--- config.mk ---
export PLATFORM = ihp-sg13g2
export DESIGN_NAME = tune_sequencer
export DESIGN_NICKNAME = d
export VERILOG_FILES = /design/src/rtl/tune_sequencer.sv
export SDC_FILE = /design/constraint.sdc
export NUM_CORES = 1
export LEC_CHECK = 0
export ABC_CLOCK_PERIOD_IN_PS = 1700
export BUFFER_PORTS_ARGS = -buffer_cell sg13g2_buf_2
export CORE_MARGIN = 20
export CORE_UTILIZATION = 56
export CTS_CLUSTER_SIZE = 5
export DETAILED_ROUTE_END_ITERATION = 16
export PLACE_DENSITY = 0.8
export SLEW_MARGIN = 15
export SYNTH_ARGS = -nofsm -noshare
export SYNTH_HDL_FRONTEND = slang
export SYNTH_SLANG_ARGS = --single-unit
--- constraint.sdc ---
create_clock -name clk -period 1.7 [get_ports clk]
set_input_delay 0.17 -clock clk [delete_from_list [all_inputs] [get_ports clk]]
set_output_delay 0.17 -clock clk [all_outputs]
set_load 0.1 [all_outputs]
--- src/rtl/tune_sequencer.sv ---
// rtl/tune_sequencer.sv - table-driven melody player driving a square-wave phase accumulator
module tune_sequencer #(
    parameter int N         = 32,
    parameter int DEPTH     = 16,
    parameter int DUR_W     = 16,
    parameter int TICK_DIV  = 50000,
    parameter int GAP_TICKS = 1
) (
    input  logic                     clk,
    input  logic                     reset,
    input  logic                     wr_en,
    input  logic [$clog2(DEPTH)-1:0] wr_addr,
    input  logic [2:0]               wr_note,
    input  logic [DUR_W-1:0]         wr_dur,
    input  logic                     start,
    input  logic                     stop,
    input  logic                     loop_en,
    output logic                     q,
    output logic                     busy,
    output logic [$clog2(DEPTH)-1:0] step,
    output logic                     done
);
    localparam int AW = $clog2(DEPTH);
    localparam int PW = (TICK_DIV > 1) ? $clog2(TICK_DIV) : 1;
    localparam logic [AW-1:0] LAST = AW'(DEPTH - 1);
    localparam logic [2:0] NOTE_END = 3'd7;

    typedef enum logic [1:0] {IDLE, LOAD, PLAY, GAP} state_t;

    state_t            state, state_n;
    logic [AW-1:0]     ptr, ptr_n;
    logic [N-1:0]      acc, acc_n;
    logic [PW-1:0]     presc, presc_n;
    logic [DUR_W-1:0]  dcnt, dcnt_n;
    logic [N-1:0]      word, word_n;
    logic [DUR_W-1:0]  dur_l, dur_n;
    logic              done_n;

    logic [2:0]        note_mem [DEPTH];
    logic [DUR_W-1:0]  dur_mem  [DEPTH];

    logic [2:0]        rd_note;
    logic [DUR_W-1:0]  rd_dur;
    logic              tick_end;
    logic              do_adv;
    logic              do_finish;

    // Fixed keyboard tuning words; rests and unused codes stay silent.
    function automatic logic [N-1:0] tune(input logic [2:0] note);
        case (note)
            3'd1:    tune = N'(22471);
            3'd2:    tune = N'(28312);
            3'd3:    tune = N'(33673);
            3'd4:    tune = N'(37796);
            default: tune = '0;
        endcase
    endfunction

    assign rd_note  = note_mem[ptr];
    assign rd_dur   = dur_mem[ptr];
    assign tick_end = (presc == PW'(TICK_DIV - 1));

    // Table storage: cleared to END on reset, writable at any time.
    always_ff @(posedge clk) begin
        if (reset) begin
            for (int i = 0; i < DEPTH; i++) begin
                note_mem[i] <= NOTE_END;
                dur_mem[i]  <= '0;
            end
        end else if (wr_en) begin
            note_mem[wr_addr] <= wr_note;
            dur_mem[wr_addr]  <= wr_dur;
        end
    end

    // State and datapath registers.
    always_ff @(posedge clk) begin
        if (reset) begin
            state <= IDLE;
            ptr   <= '0;
            acc   <= '0;
            presc <= '0;
            dcnt  <= '0;
            word  <= '0;
            dur_l <= '0;
            done  <= 1'b0;
        end else begin
            state <= state_n;
            ptr   <= ptr_n;
            acc   <= acc_n;
            presc <= presc_n;
            dcnt  <= dcnt_n;
            word  <= word_n;
            dur_l <= dur_n;
            done  <= done_n;
        end
    end

    // Next-state logic: step sequencing, tick timing and accumulator update.
    always_comb begin
        state_n   = state;
        ptr_n     = ptr;
        acc_n     = acc;
        presc_n   = presc;
        dcnt_n    = dcnt;
        word_n    = word;
        dur_n     = dur_l;
        done_n    = 1'b0;
        do_adv    = 1'b0;
        do_finish = 1'b0;

        case (state)
            IDLE: begin
                acc_n = '0;
                if (start) begin
                    state_n = LOAD;
                    ptr_n   = '0;
                end
            end
            LOAD: begin
                acc_n   = '0;
                presc_n = '0;
                dcnt_n  = '0;
                if (rd_note == NOTE_END) begin
                    if (loop_en && ptr != '0) ptr_n = '0;
                    else                      do_finish = 1'b1;
                end else if (rd_dur == '0) begin
                    // A skipped last entry counts as hitting END.
                    if (ptr == LAST) begin
                        if (loop_en) ptr_n = '0;
                        else         do_finish = 1'b1;
                    end else begin
                        ptr_n = ptr + 1'b1;
                    end
                end else begin
                    word_n  = tune(rd_note);
                    dur_n   = rd_dur;
                    state_n = PLAY;
                end
            end
            PLAY: begin
                acc_n   = acc + word;
                presc_n = tick_end ? '0 : presc + 1'b1;
                if (tick_end) begin
                    if (dcnt == dur_l - 1'b1) begin
                        dcnt_n = '0;
                        acc_n  = '0;
                        if (GAP_TICKS > 0) state_n = GAP;
                        else               do_adv  = 1'b1;
                    end else begin
                        dcnt_n = dcnt + 1'b1;
                    end
                end
            end
            GAP: begin
                acc_n   = '0;
                presc_n = tick_end ? '0 : presc + 1'b1;
                if (tick_end) begin
                    if (dcnt == DUR_W'(GAP_TICKS - 1)) begin
                        dcnt_n = '0;
                        do_adv = 1'b1;
                    end else begin
                        dcnt_n = dcnt + 1'b1;
                    end
                end
            end
            default: state_n = IDLE;
        endcase

        // Moving on from the last entry behaves like reaching END.
        if (do_adv) begin
            state_n = LOAD;
            if (ptr == LAST) begin
                if (loop_en) ptr_n = '0;
                else         do_finish = 1'b1;
            end else begin
                ptr_n = ptr + 1'b1;
            end
        end

        if (do_finish) begin
            state_n = IDLE;
            ptr_n   = '0;
            done_n  = 1'b1;
        end

        // Abort wins over everything, including a simultaneous start.
        if (stop) begin
            state_n = IDLE;
            ptr_n   = '0;
            acc_n   = '0;
            presc_n = '0;
            dcnt_n  = '0;
            done_n  = 1'b0;
        end
    end

    assign q    = (state == PLAY) && (word != '0) && acc[N-1];
    assign busy = (state != IDLE);
    assign step = ptr;
endmodule

==> impl_metrics.py, run 1 <==
metrics = {
    "floorplan": {
        "num_tap_cells": 0,
        "core_area_mm2": 0.0707,
        "die_height_um": 308,
        "ios": 36,
        "fp.dieW_um": 308,
        "num_rows": 70,
        "die_area_mm2": 0.0946,
        "initial_utilization_pct": 56.7,
    },
    "critical_path": {
        "worst-r2r-setup-slack_ps": -420,
        "kind_of_cell_adding_the_most_delay_to_the_critical_path": "simple AND/OR/NAND/NOR gates",
        "worstSetupEndpointType": "flip-flop",
        "r2r_start": "step[0]",
        "critical_path_peak_fanout": 7,
        "cp_data_required_time_ps": 1980,
        "timing.critical_path.buf_inv": 4,
        "timing.critical_path.slowest_stage_cell": "sg13g2_and4_2",
        "worst-r2r-cell-count": 12,
        "timing.rr.end": "step[1]",
        "critical_path.max_stage_delay_ps": 250,
        "critical_path.startpoint_type": "flip-flop",
        "path_class": "reg -> reg",
        "worst_ep_arrival_time_ps": 2400,
        "worstPathCellList": "buf_8 -> buf_8 -> mux4_1 -> mux4_1 -> nor4_2 -> and4_2 -> o21ai_1 -> buf_4 -> nand2b_2 -> a21oi_2 -> buf_1 -> a21oi_2",
    },
    "timing": {
        "layout_setup_ws_ps": -417,
        "number_of_max_fanout_violations_in_the_final_report": 1,
        "setup_viol": 81,
        "final.setup.tns_ps": -19440,
        "grt_setup_unrepaired": "yes",
        "transition_time_at_the_pin_with_the_least_slew_margin_ps": 289,
        "fmaxAchievable_mhz": 472,
        "finalHoldWorstSlack_ps": 72.9,
        "finalHoldViolCount": 0,
        "finClkSkew_ps": 16.5,
        "maxSlewViolCount": 0,
        "period_share_pct": 125,
        "worst_relative_slew_slack_pct": 88.5,
        "min_period_ps": 2120,
    },
    "min_path": {
        "hold_start": "stop",
        "hold-path-cell-count": 3,
        "holdCritPathClass": "in -> reg",
        "hold-path-endpoint": "done",
    },
    "clock_network": {
        "clock_pin_slew_on_the_worst_setup_and_hold_paths_ps": 20,
        "clkLatencyLatePin_ps": 420,
        "tritoncts": "done",
        "count_of_h_tree_levels_built_during_cts": 4,
        "clk_root_buffer_cell": "sg13g2_buf_8",
        "clockBufferDepth": 3,
        "tritoncts_num_sinks": 401,
        "cts-buffers-inserted": 98,
    },
    "detailed_routing": {
        "metal2_length_um": 48800,
        "detail_route.vias_per_cell": 6.29,
        "drt-initial-drc-count": 1422,
        "drt_drc_violations_left": 0,
        "detail_route.wirelength_um": 92200,
        "firstDrtPassIters": 5,
        "routedWlPerCell_um": 29.3,
        "detailroute.via_count": 19768,
        "antenna_left": 0,
        "wl_metal3_um": 36300,
        "metal4WireLength_um": 7070,
    },
    "cells_and_area": {
        "layout_common_cells": "sg13g2_tiehi, sg13g2_dfrbpq_1, sg13g2_buf_1",
        "post_route_cells_drive_above_1_share_pct": 13.0,
        "final_design_area_no_fill_mm2": 0.0516,
        "syn_to_final_growth_pct": 28.7,
        "mostFrequentLayoutCell": "sg13g2_tiehi",
        "antenna_cells_inserted": 0,
        "nNetsFinal": 3153,
        "final.fill_count": 2703,
    },
    "pwr": {
        "vdd_drop_max_v": 0.0152,
        "power-per-cell-area_mw_per_mm2": 522,
        "p_leak_nw": 1650,
    },
    "synthesis": {
        "syn-mean-instance-area_um2": 17.1,
        "share_of_the_yosys_chip_area_belonging_to_registers_pct": 49.0,
        "most_area_consuming_cells_after_synthesis": "sg13g2_dfrbpq_1, sg13g2_mux4_1, sg13g2_o21ai_1",
        "post_synthesis_register_bit_count": 401,
        "dominantRegCellSynth": "sg13g2_dfrbpq_1",
        "syn-cell-area_mm2": 0.0401,
        "synth_area_leader_cell": "sg13g2_dfrbpq_1",
        "yosysUniqueCellTypes": 38,
        "synth_top_area_share_pct": 49.0,
        "yosys_warnings": 1,
        "syn_inst": 2343,
    },
    "run_status": {
        "run_status": "finished, violations left",
        "failed_checks": "max-fanout violations, negative setup slack",
    },
    "global_route": {
        "grt_overflow": 0,
        "grt_antenna_before_repair": 0,
        "first_global_vias": 18952,
        "first_pass_grt_wire_length_um": 137000,
        "grt_start_max_net_pins": 17,
        "globalRouteTotalUtil_pct": 12.3,
    },
    "placed_design": {
        "input_output_buffers": 35,
        "placed_area_mm2": 0.0447,
        "globalplace.congestion": 0.497,
        "dp.final_hpwl_um": 62300,
        "pre_cts_setup_slack_ps": -418,
    },
    "run": {
        "max_cap_viol_count": 0,
    },
}
==> metrics by stage <==
step                std cells  util [%]  total power, W
global route             3145      72.9          0.0274
finish                   3145      72.9          0.0269
detailed placement       2964      63.1          0.0135
global placement         2964      63.1          0.0135
floorplan                2743         -          0.0133
CTS                      3120      72.0          0.0269
==> worst min-delay path: stages <==
cell and delay, ps:
sg13g2_buf_2 60, sg13g2_or2_1 150, sg13g2_nor2_1 70
==> routing by layer <==
layer / GRT usage, % / part of all wire, %
Metal5: 0 / 0.066
Metal4: 0.896 / 7.7
Metal3: 17.6 / 39
Metal2: 32.2 / 53
==> timing repair <==
item                       4_1_cts  5_1_grt
gates cloned                     0        0
pin swaps                       55       25
hold endpoints to repair        37        1
hold buffers                    16        1
gates resized for setup        113       83
setup buffers                   20       29
setup endpoints to repair       82       84
==> where the power goes <==
group / internal, W / total, W / switching (W)
clock: 0.00965 / 0.0134 / 0.00372
sequential: 0.0128 / 0.0128 / 0.0000409
combinational: 0.000304 / 0.000774 / 0.000470
total: 0.0227 / 0.0269 / 0.00423
==> sequential cells by signal, summed over array words and instances, names as in the netlist <==
name and flops:
step 4, dur_mem 256, acc 32, dur_l 16, note_mem 48, presc 16
dcnt 16, done 1, state 2, word 10
==> logic make-up after synthesis <==
group                     Yosys count  share of synthesized area, %
muxes                             110                          9.41
AOI/OAI and AO/OA                 443                          10.4
other                               1                        0.0181
xor gates and xnor gates           70                          2.53
buffers and inverters             323                          7.42
DFF                               401                          49.0
and+or+nand+nor                   995                          21.3
==> synthesized netlist by cell type (25+ instances only) <==
cell,number
sg13g2_buf_1,192
sg13g2_dfrbpq_1,401
sg13g2_nor4_1,26
sg13g2_nand2_1,316
sg13g2_nor2_1,132
sg13g2_xnor2_1,42
sg13g2_nor3_1,94
sg13g2_xor2_1,28
sg13g2_buf_4,25
sg13g2_inv_1,44
sg13g2_a21oi_1,113
sg13g2_nand2b_1,276
sg13g2_o21ai_1,290
sg13g2_nand3_1,39
sg13g2_mux4_1,89
sg13g2_buf_2,34
==> cell type report <==
type	instances	area (um2)	share of cell area [%]
Clock buffer	120	5170	10.0
Clock inverter	1	5.44	0.0106
Inverter	46	259	0.503
Multi-Input combinational cell	1618	18000	34.8
Sequential cell	401	19700	38.1
Tie cell	401	2910	5.64
Timing Repair Buffer	558	5620	10.9
==> worst max-delay path by stage <==
stage | start | to | slack, ps | cells after the start
final | step[0] | step[1] | -420 | 12
after global routing | step[1] | dur_l[9] | -490 | 13
after global placement | step[0] | step[0] | -380 | 11
after CTS | step[1] | dur_l[10] | -350 | 13
after floorplan | step[0] | dur_l[6] | -260 | 13
after detailed placement | step[0] | dur_l[7] | -420 | 14
(Power assumes the default switching activity.)
==> run 2, diff against run 1 <==
--- a/config.mk
+++ b/config.mk
@@ -5,10 +5,12 @@
 export SDC_FILE = /design/constraint.sdc
 export NUM_CORES = 1
 export LEC_CHECK = 0
-export ABC_CLOCK_PERIOD_IN_PS = 1700
+export ABC_CLOCK_PERIOD_IN_PS = 1900
 export BUFFER_PORTS_ARGS = -buffer_cell sg13g2_buf_2
+export CELL_PAD_IN_SITES_DETAIL_PLACEMENT = 1
+export CELL_PAD_IN_SITES_GLOBAL_PLACEMENT = 2
 export CORE_MARGIN = 20
-export CORE_UTILIZATION = 56
+export CORE_UTILIZATION = 39
 export CTS_CLUSTER_SIZE = 5
 export DETAILED_ROUTE_END_ITERATION = 16
 export PLACE_DENSITY = 0.8
==> constraint.sdc (replaced) <==
create_clock -name clk -period 1.9 [get_ports clk]
set_input_delay 0.19 -clock clk [delete_from_list [all_inputs] [get_ports clk]]
set_output_delay 0.19 -clock clk [all_outputs]
set_load 0.1 [all_outputs]
==> impl_metrics.py, run 2 (synthesized netlist as in run 1, its figures left out) <==
metrics = {
    "detailed_routing": {
        "detail_route.wirelength_um": 91700,
        "detailroute.via_count": 17926,
        "metal4WireLength_um": 1680,
        "firstDrtPassIters": 5,
        "routedWlPerCell_um": 30.0,
        "drt_drc_violations_left": 0,
        "wl_metal3_um": 39100,
        "antenna_left": 0,
        "detail_route.vias_per_cell": 5.88,
        "drt-initial-drc-count": 725,
        "metal2_length_um": 50900,
    },
    "clock_network": {
        "clk_root_buffer_cell": "sg13g2_buf_16",
        "cts-buffers-inserted": 98,
        "clkLatencyLatePin_ps": 340,
        "count_of_h_tree_levels_built_during_cts": 4,
        "clockBufferDepth": 3,
        "tritoncts_num_sinks": 401,
        "clock_pin_slew_on_the_worst_setup_and_hold_paths_ps": 20,
        "tritoncts": "done",
    },
    "critical_path": {
        "worstSetupEndpointType": "flip-flop",
        "worst_ep_arrival_time_ps": 2420,
        "path_class": "reg -> reg",
        "critical_path_peak_fanout": 6,
        "critical_path.startpoint_type": "flip-flop",
        "worst-r2r-setup-slack_ps": -300,
        "cp_data_required_time_ps": 2120,
    },
    "timing": {
        "grt_setup_unrepaired": "yes",
        "period_share_pct": 116,
        "finClkSkew_ps": 7.08,
        "maxSlewViolCount": 0,
        "min_period_ps": 2200,
        "final.setup.tns_ps": -7110,
        "transition_time_at_the_pin_with_the_least_slew_margin_ps": 452,
        "number_of_max_fanout_violations_in_the_final_report": 1,
        "setup_viol": 33,
        "finalHoldViolCount": 0,
        "worst_relative_slew_slack_pct": 82.0,
        "fmaxAchievable_mhz": 454,
        "layout_setup_ws_ps": -303,
    },
    "cells_and_area": {
        "final.fill_count": 6665,
        "largest-register": "dur_mem",
        "mostFrequentLayoutCell": "sg13g2_tiehi",
        "layout_top_registers": "dur_mem: 256 flops, note_mem: 48 flops, acc: 32 flops",
        "syn_to_final_growth_pct": 25.5,
        "antenna_cells_inserted": 0,
        "multi_input_area_mm2": 0.0178,
        "post_route_cells_drive_above_1_share_pct": 11.5,
        "layout_common_cells": "sg13g2_tiehi, sg13g2_dfrbpq_1, sg13g2_nand2_1",
        "largest_register_ff_count": 256,
        "area.sequential_mm2": 0.0197,
        "final_design_area_no_fill_mm2": 0.0503,
        "nNetsFinal": 3057,
    },
    "placed_design": {
        "input_output_buffers": 35,
        "globalplace.congestion": 0.490,
        "placed_area_mm2": 0.0439,
        "dp.final_hpwl_um": 69200,
    },
    "run_status": {
        "run_status": "finished, violations left",
        "failed_checks": "max-fanout violations, negative setup slack",
    },
    "floorplan": {
        "die_area_mm2": 0.130,
        "die_height_um": 361,
        "num_tap_cells": 0,
        "ios": 36,
        "fp.dieW_um": 361,
        "initial_utilization_pct": 39.4,
        "num_rows": 84,
        "core_area_mm2": 0.102,
    },
    "global_route": {
        "first_pass_grt_wire_length_um": 139000,
        "globalRouteTotalUtil_pct": 9.09,
        "grt_antenna_before_repair": 0,
        "first_global_vias": 19042,
        "grt_overflow": 0,
        "grt_start_max_net_pins": 17,
    },
    "pwr": {
        "power-per-cell-area_mw_per_mm2": 480,
        "p_leak_nw": 3260,
        "vdd_drop_max_v": 0.0155,
    },
    "min_path": {
        "holdCritPathClass": "in -> reg",
    },
    "run": {
        "max_cap_viol_count": 0,
    },
}
run 2: cell count changes in the layout (fill, tap and decap cells not counted), moves of 4 or more:
cell / previous run / this run
sg13g2_dlygate4sd3_1: 17 / 9
sg13g2_a21oi_1: 84 / 90
sg13g2_buf_2: 99 / 103
sg13g2_buf_1: 377 / 303
sg13g2_nor2_2: 51 / 15
sg13g2_nor2_1: 81 / 117
sg13g2_buf_8: 51 / 34
sg13g2_a21oi_2: 31 / 25
run 2: per-layer routing:
layer / share of wire [%] / vias up / GRT usage [%]
Metal2: 55 / 8348 / 22.9
Metal3: 43 / 233 / 14.3
Metal4: 1.8 / 2 / 0.0743
Metal5: 0.0011 / - / 0
Metal1: - / 9343 / -
run 2: layout make-up:
type / instances / area share (%)
clock buffers: 122 / 10.4
multi-input cells: 1618 / 35.3
flip-flops and latches: 401 / 39.1
inverters: 46 / 0.505
clock inverters: 1 / 0.0108
tie cells: 401 / 5.79
repair buffers: 462 / 8.96
run 2: repair_timing:
item	in CTS	in global routing
endpoints found under the hold margin	16	0
pin swaps	18	35
hold buffers	9	0
setup buffers	11	29
setup endpoints to repair	60	68
resized for setup	51	57
run 2: per-stage QoR:
step	utilization, %	power (W)	setup slack (ps)	hold WS, ps	std cells
global route	49.5	0.0247	-401	2.26	3051
global placement	43.2	0.0121	-366	287	2880
finish	49.5	0.0242	-303	39.4	3051
CTS	49.0	0.0242	-324	2.61	3023
floorplan	-	0.0119	-62.2	277	2743
detailed placement	43.2	0.0121	-415	294	2880
run 2: report_power, final:
group / internal [W] / switching, W
sequential: 0.0114 / 0.0000343
combinational: 0.000251 / 0.000399
clock: 0.00868 / 0.00336
total: 0.0203 / 0.00380
run 2: final timing paths:
path	start	to	cells past startpoint
setup / recovery	step[1]	step[0]	11
hold / removal	wr_dur[15]	dur_mem[0][15]	3
setup reg to reg	step[1]	step[0]	11
hold reg to reg	dur_mem[8][15]	dur_mem[8][15]	2
run 2: critical path: stages (launching register included):
cell,delay (ps)
sg13g2_dfrbpq_2,250
sg13g2_buf_8,130
sg13g2_mux4_1,230
sg13g2_mux4_1,230
sg13g2_nor4_2,250
sg13g2_and4_2,290
sg13g2_o21ai_1,70
sg13g2_buf_4,90
sg13g2_nand2b_2,110
sg13g2_a21o_1,120
sg13g2_a221oi_1,180
sg13g2_buf_2,130
==> run 3, diff against run 2 <==
==> constraint.sdc (replaced) <==
create_clock -name clk -period 1.9 [get_ports clk]
set_input_delay 0.285 -clock clk [delete_from_list [all_inputs] [get_ports clk]]
set_output_delay 0.285 -clock clk [all_outputs]
set_load 0.1 [all_outputs]
==> impl_metrics.py, run 3 (synthesized netlist as in run 1, its figures left out) <==
metrics = {
    "pwr": {
        "p_sw_share_pct": 15.9,
        "total_power_w": 0.0242,
        "vdd_drop_max_v": 0.0283,
        "portion_of_total_power_attributed_to_the_clock_network_pct": 49.9,
        "fraction_of_power_consumed_by_combinational_cells_pct": 2.7,
        "total_switching_power_w": 0.00383,
        "power-per-cell-area_mw_per_mm2": 478,
        "p_leak_nw": 3250,
        "internal_power_w": 0.0203,
        "share_seq_of_total_power_pct": 47.4,
    },
    "critical_path": {
        "critical_path.startpoint_type": "flip-flop",
        "r2r_start": "step[0]",
        "worst-r2r-setup-slack_ps": -260,
        "critical_path_peak_fanout": 7,
        "worst-r2r-cell-count": 15,
        "critical_path.max_stage_delay_ps": 240,
        "worstSetupEndpointType": "flip-flop",
        "timing.critical_path.slowest_stage_cell": "sg13g2_and4_2",
        "worst_ep_arrival_time_ps": 2370,
        "timing.rr.end": "state[0]",
        "path_class": "reg -> reg",
        "worstPathCellList": "buf_16 -> buf_4 -> buf_8 -> buf_16 -> mux4_1 -> a22oi_1 -> and4_1 -> and4_2 -> o21ai_1 -> buf_4 -> nand2b_2 -> buf_2 -> a21oi_2 -> buf_2 -> a221oi_1",
        "cp_data_required_time_ps": 2110,
    },
    "timing": {
        "number_of_max_fanout_violations_in_the_final_report": 1,
        "layout_setup_ws_ps": -262,
        "finClkSkew_ps": 8.47,
        "min_period_ps": 2160,
        "final.setup.tns_ps": -6760,
        "finalHoldViolCount": 0,
        "fmaxAchievable_mhz": 463,
        "worst_relative_slew_slack_pct": 83.8,
        "grt_setup_unrepaired": "yes",
        "setup_viol": 33,
        "maxSlewViolCount": 0,
        "transition_time_at_the_pin_with_the_least_slew_margin_ps": 406,
        "period_share_pct": 114,
    },
    "detailed_routing": {
        "detail_route.vias_per_cell": 5.90,
        "detailroute.via_count": 17953,
        "drt-initial-drc-count": 738,
        "drt_drc_violations_left": 0,
        "routedWlPerCell_um": 30.3,
        "detail_route.wirelength_um": 92300,
        "antenna_left": 0,
        "firstDrtPassIters": 4,
    },
    "min_path": {
        "hold-path-cell-count": 3,
        "holdCritPathClass": "in -> reg",
        "hold-path-endpoint": "dur_mem[0][8]",
        "hold_start": "wr_dur[8]",
    },
    "clock_network": {
        "clockBufferDepth": 3,
        "count_of_h_tree_levels_built_during_cts": 4,
        "clkLatencyLatePin_ps": 340,
        "cts_hold_repair.buffers": 0,
        "tritoncts": "done",
        "tritoncts_num_sinks": 401,
        "clock_pin_slew_on_the_worst_setup_and_hold_paths_ps": 20,
        "cts-buffers-inserted": 98,
        "clk_root_buffer_cell": "sg13g2_buf_16",
    },
    "cells_and_area": {
        "area.sequential_mm2": 0.0197,
        "largest-register": "dur_mem",
        "nNetsFinal": 3054,
        "syn_to_final_growth_pct": 26.0,
        "layout_common_cells": "sg13g2_tiehi, sg13g2_dfrbpq_1, sg13g2_nand2_1",
        "final.fill_count": 6642,
        "mostFrequentLayoutCell": "sg13g2_tiehi",
        "multi_input_area_mm2": 0.0178,
        "final_core_util_pct": 49.7,
        "post_route_cells_drive_above_1_share_pct": 11.6,
        "antenna_cells_inserted": 0,
        "finalNonFillerCells": 3044,
        "largest_register_ff_count": 256,
        "layout_top_registers": "dur_mem: 256 flops, note_mem: 48 flops, acc: 32 flops",
    },
    "run": {
        "max_cap_viol_count": 0,
    },
    "placed_design": {
        "dp.final_hpwl_um": 69600,
        "input_output_buffers": 35,
        "pre_cts_setup_slack_ps": -474,
        "place.detailed.instances": 2904,
        "globalplace.congestion": 0.488,
    },
    "floorplan": {
        "ios": 36,
        "fp.dieW_um": 361,
        "initial_utilization_pct": 39.4,
        "core_area_mm2": 0.102,
        "die_area_mm2": 0.130,
        "die_height_um": 361,
        "num_tap_cells": 0,
        "num_rows": 84,
    },
    "global_route": {
        "grt_overflow": 0,
        "first_global_vias": 19087,
        "globalRouteTotalUtil_pct": 9.18,
        "first_pass_grt_wire_length_um": 140000,
        "grt_start_max_net_pins": 17,
        "grt_antenna_before_repair": 1,
    },
    "run_status": {
        "run_status": "finished, violations left",
        "failed_checks": "max-fanout violations, negative setup slack",
    },
}
==> run 3: cell count changes in the layout (fill, tap and decap cells not counted), moves of 5 or more <==
| cell | before | now |
|---|---|---|
| sg13g2_buf_16 | 119 | 124 |
| sg13g2_buf_2 | 103 | 88 |
| sg13g2_a21oi_2 | 25 | 30 |
| sg13g2_a21oi_1 | 90 | 85 |
| sg13g2_dlygate4sd3_1 | 9 | 0 |
| sg13g2_buf_8 | 34 | 45 |
==> run 3: per-stage QoR <==
step                      cell area [um2]  hold WS (ps)
after floorplan                     43100           277
after global placement              44400           288
after detailed placement            44400           293
after CTS                           50000          55.9
after global routing                50500          76.0
final                               50500           119
==> run 3: power by group through the flow <==
stage	combinational [W]	sequential [W]	clock, W
3_5_place_dp	0.000613	0.0115	0
5_1_grt	0.000722	0.0114	0.0125
2_1_floorplan	0.000428	0.0115	0
6_report	0.000653	0.0114	0.0121
3_3_place_gp	0.000602	0.0115	0
4_1_cts	0.000626	0.0114	0.0121
==> run 3: how the worst max path moves through the flow <==
stage	from	end	slack [ps]	cells after the start
CTS	step[0]	dur_l[15]	-250	15
detailed placement	step[2]	step[3]	-470	14
global placement	step[0]	step[0]	-430	13
floorplan	step[0]	dur_l[6]	-60	13
global route	step[0]	state[0]	-400	14
finish	step[0]	state[0]	-260	15
==> run 3: final cells by class <==
cell class / instances / area share (%)
Clock inverter: 1 / 0.0108
Multi-Input combinational cell: 1618 / 35.2
Timing Repair Buffer: 459 / 9.35
Clock buffer: 118 / 10.3
Inverter: 46 / 0.503
Tie cell: 401 / 5.76
Sequential cell: 401 / 38.9
==> run 3: what timing repair did <==
| item | 4_1_cts | 5_1_grt |
|---|---|---|
| setup buffers | 10 | 12 |
| endpoints found under the hold margin | 0 | 0 |
| pin swaps | 13 | 27 |
| endpoints found under the setup margin | 60 | 66 |
| resized for setup | 51 | 61 |
==> run 3: worst max-delay path: cells and delay by family (launching register included) <==
family	cells	cell delay, ps
buf+inv	7	730
flops	1	200
simple gates	3	530
mux	1	230
compound gates	4	330
==> run 3: layer usage <==
| metal | wire, um | up-vias | track usage (%) |
|---|---|---|---|
| Metal5 | 0 | - | 0 |
| Metal4 | 1750 | 0 | 0.191 |
| Metal3 | 39500 | 212 | 14.3 |
| Metal2 | 51000 | 8421 | 23.1 |
| Metal1 | - | 9320 | - |
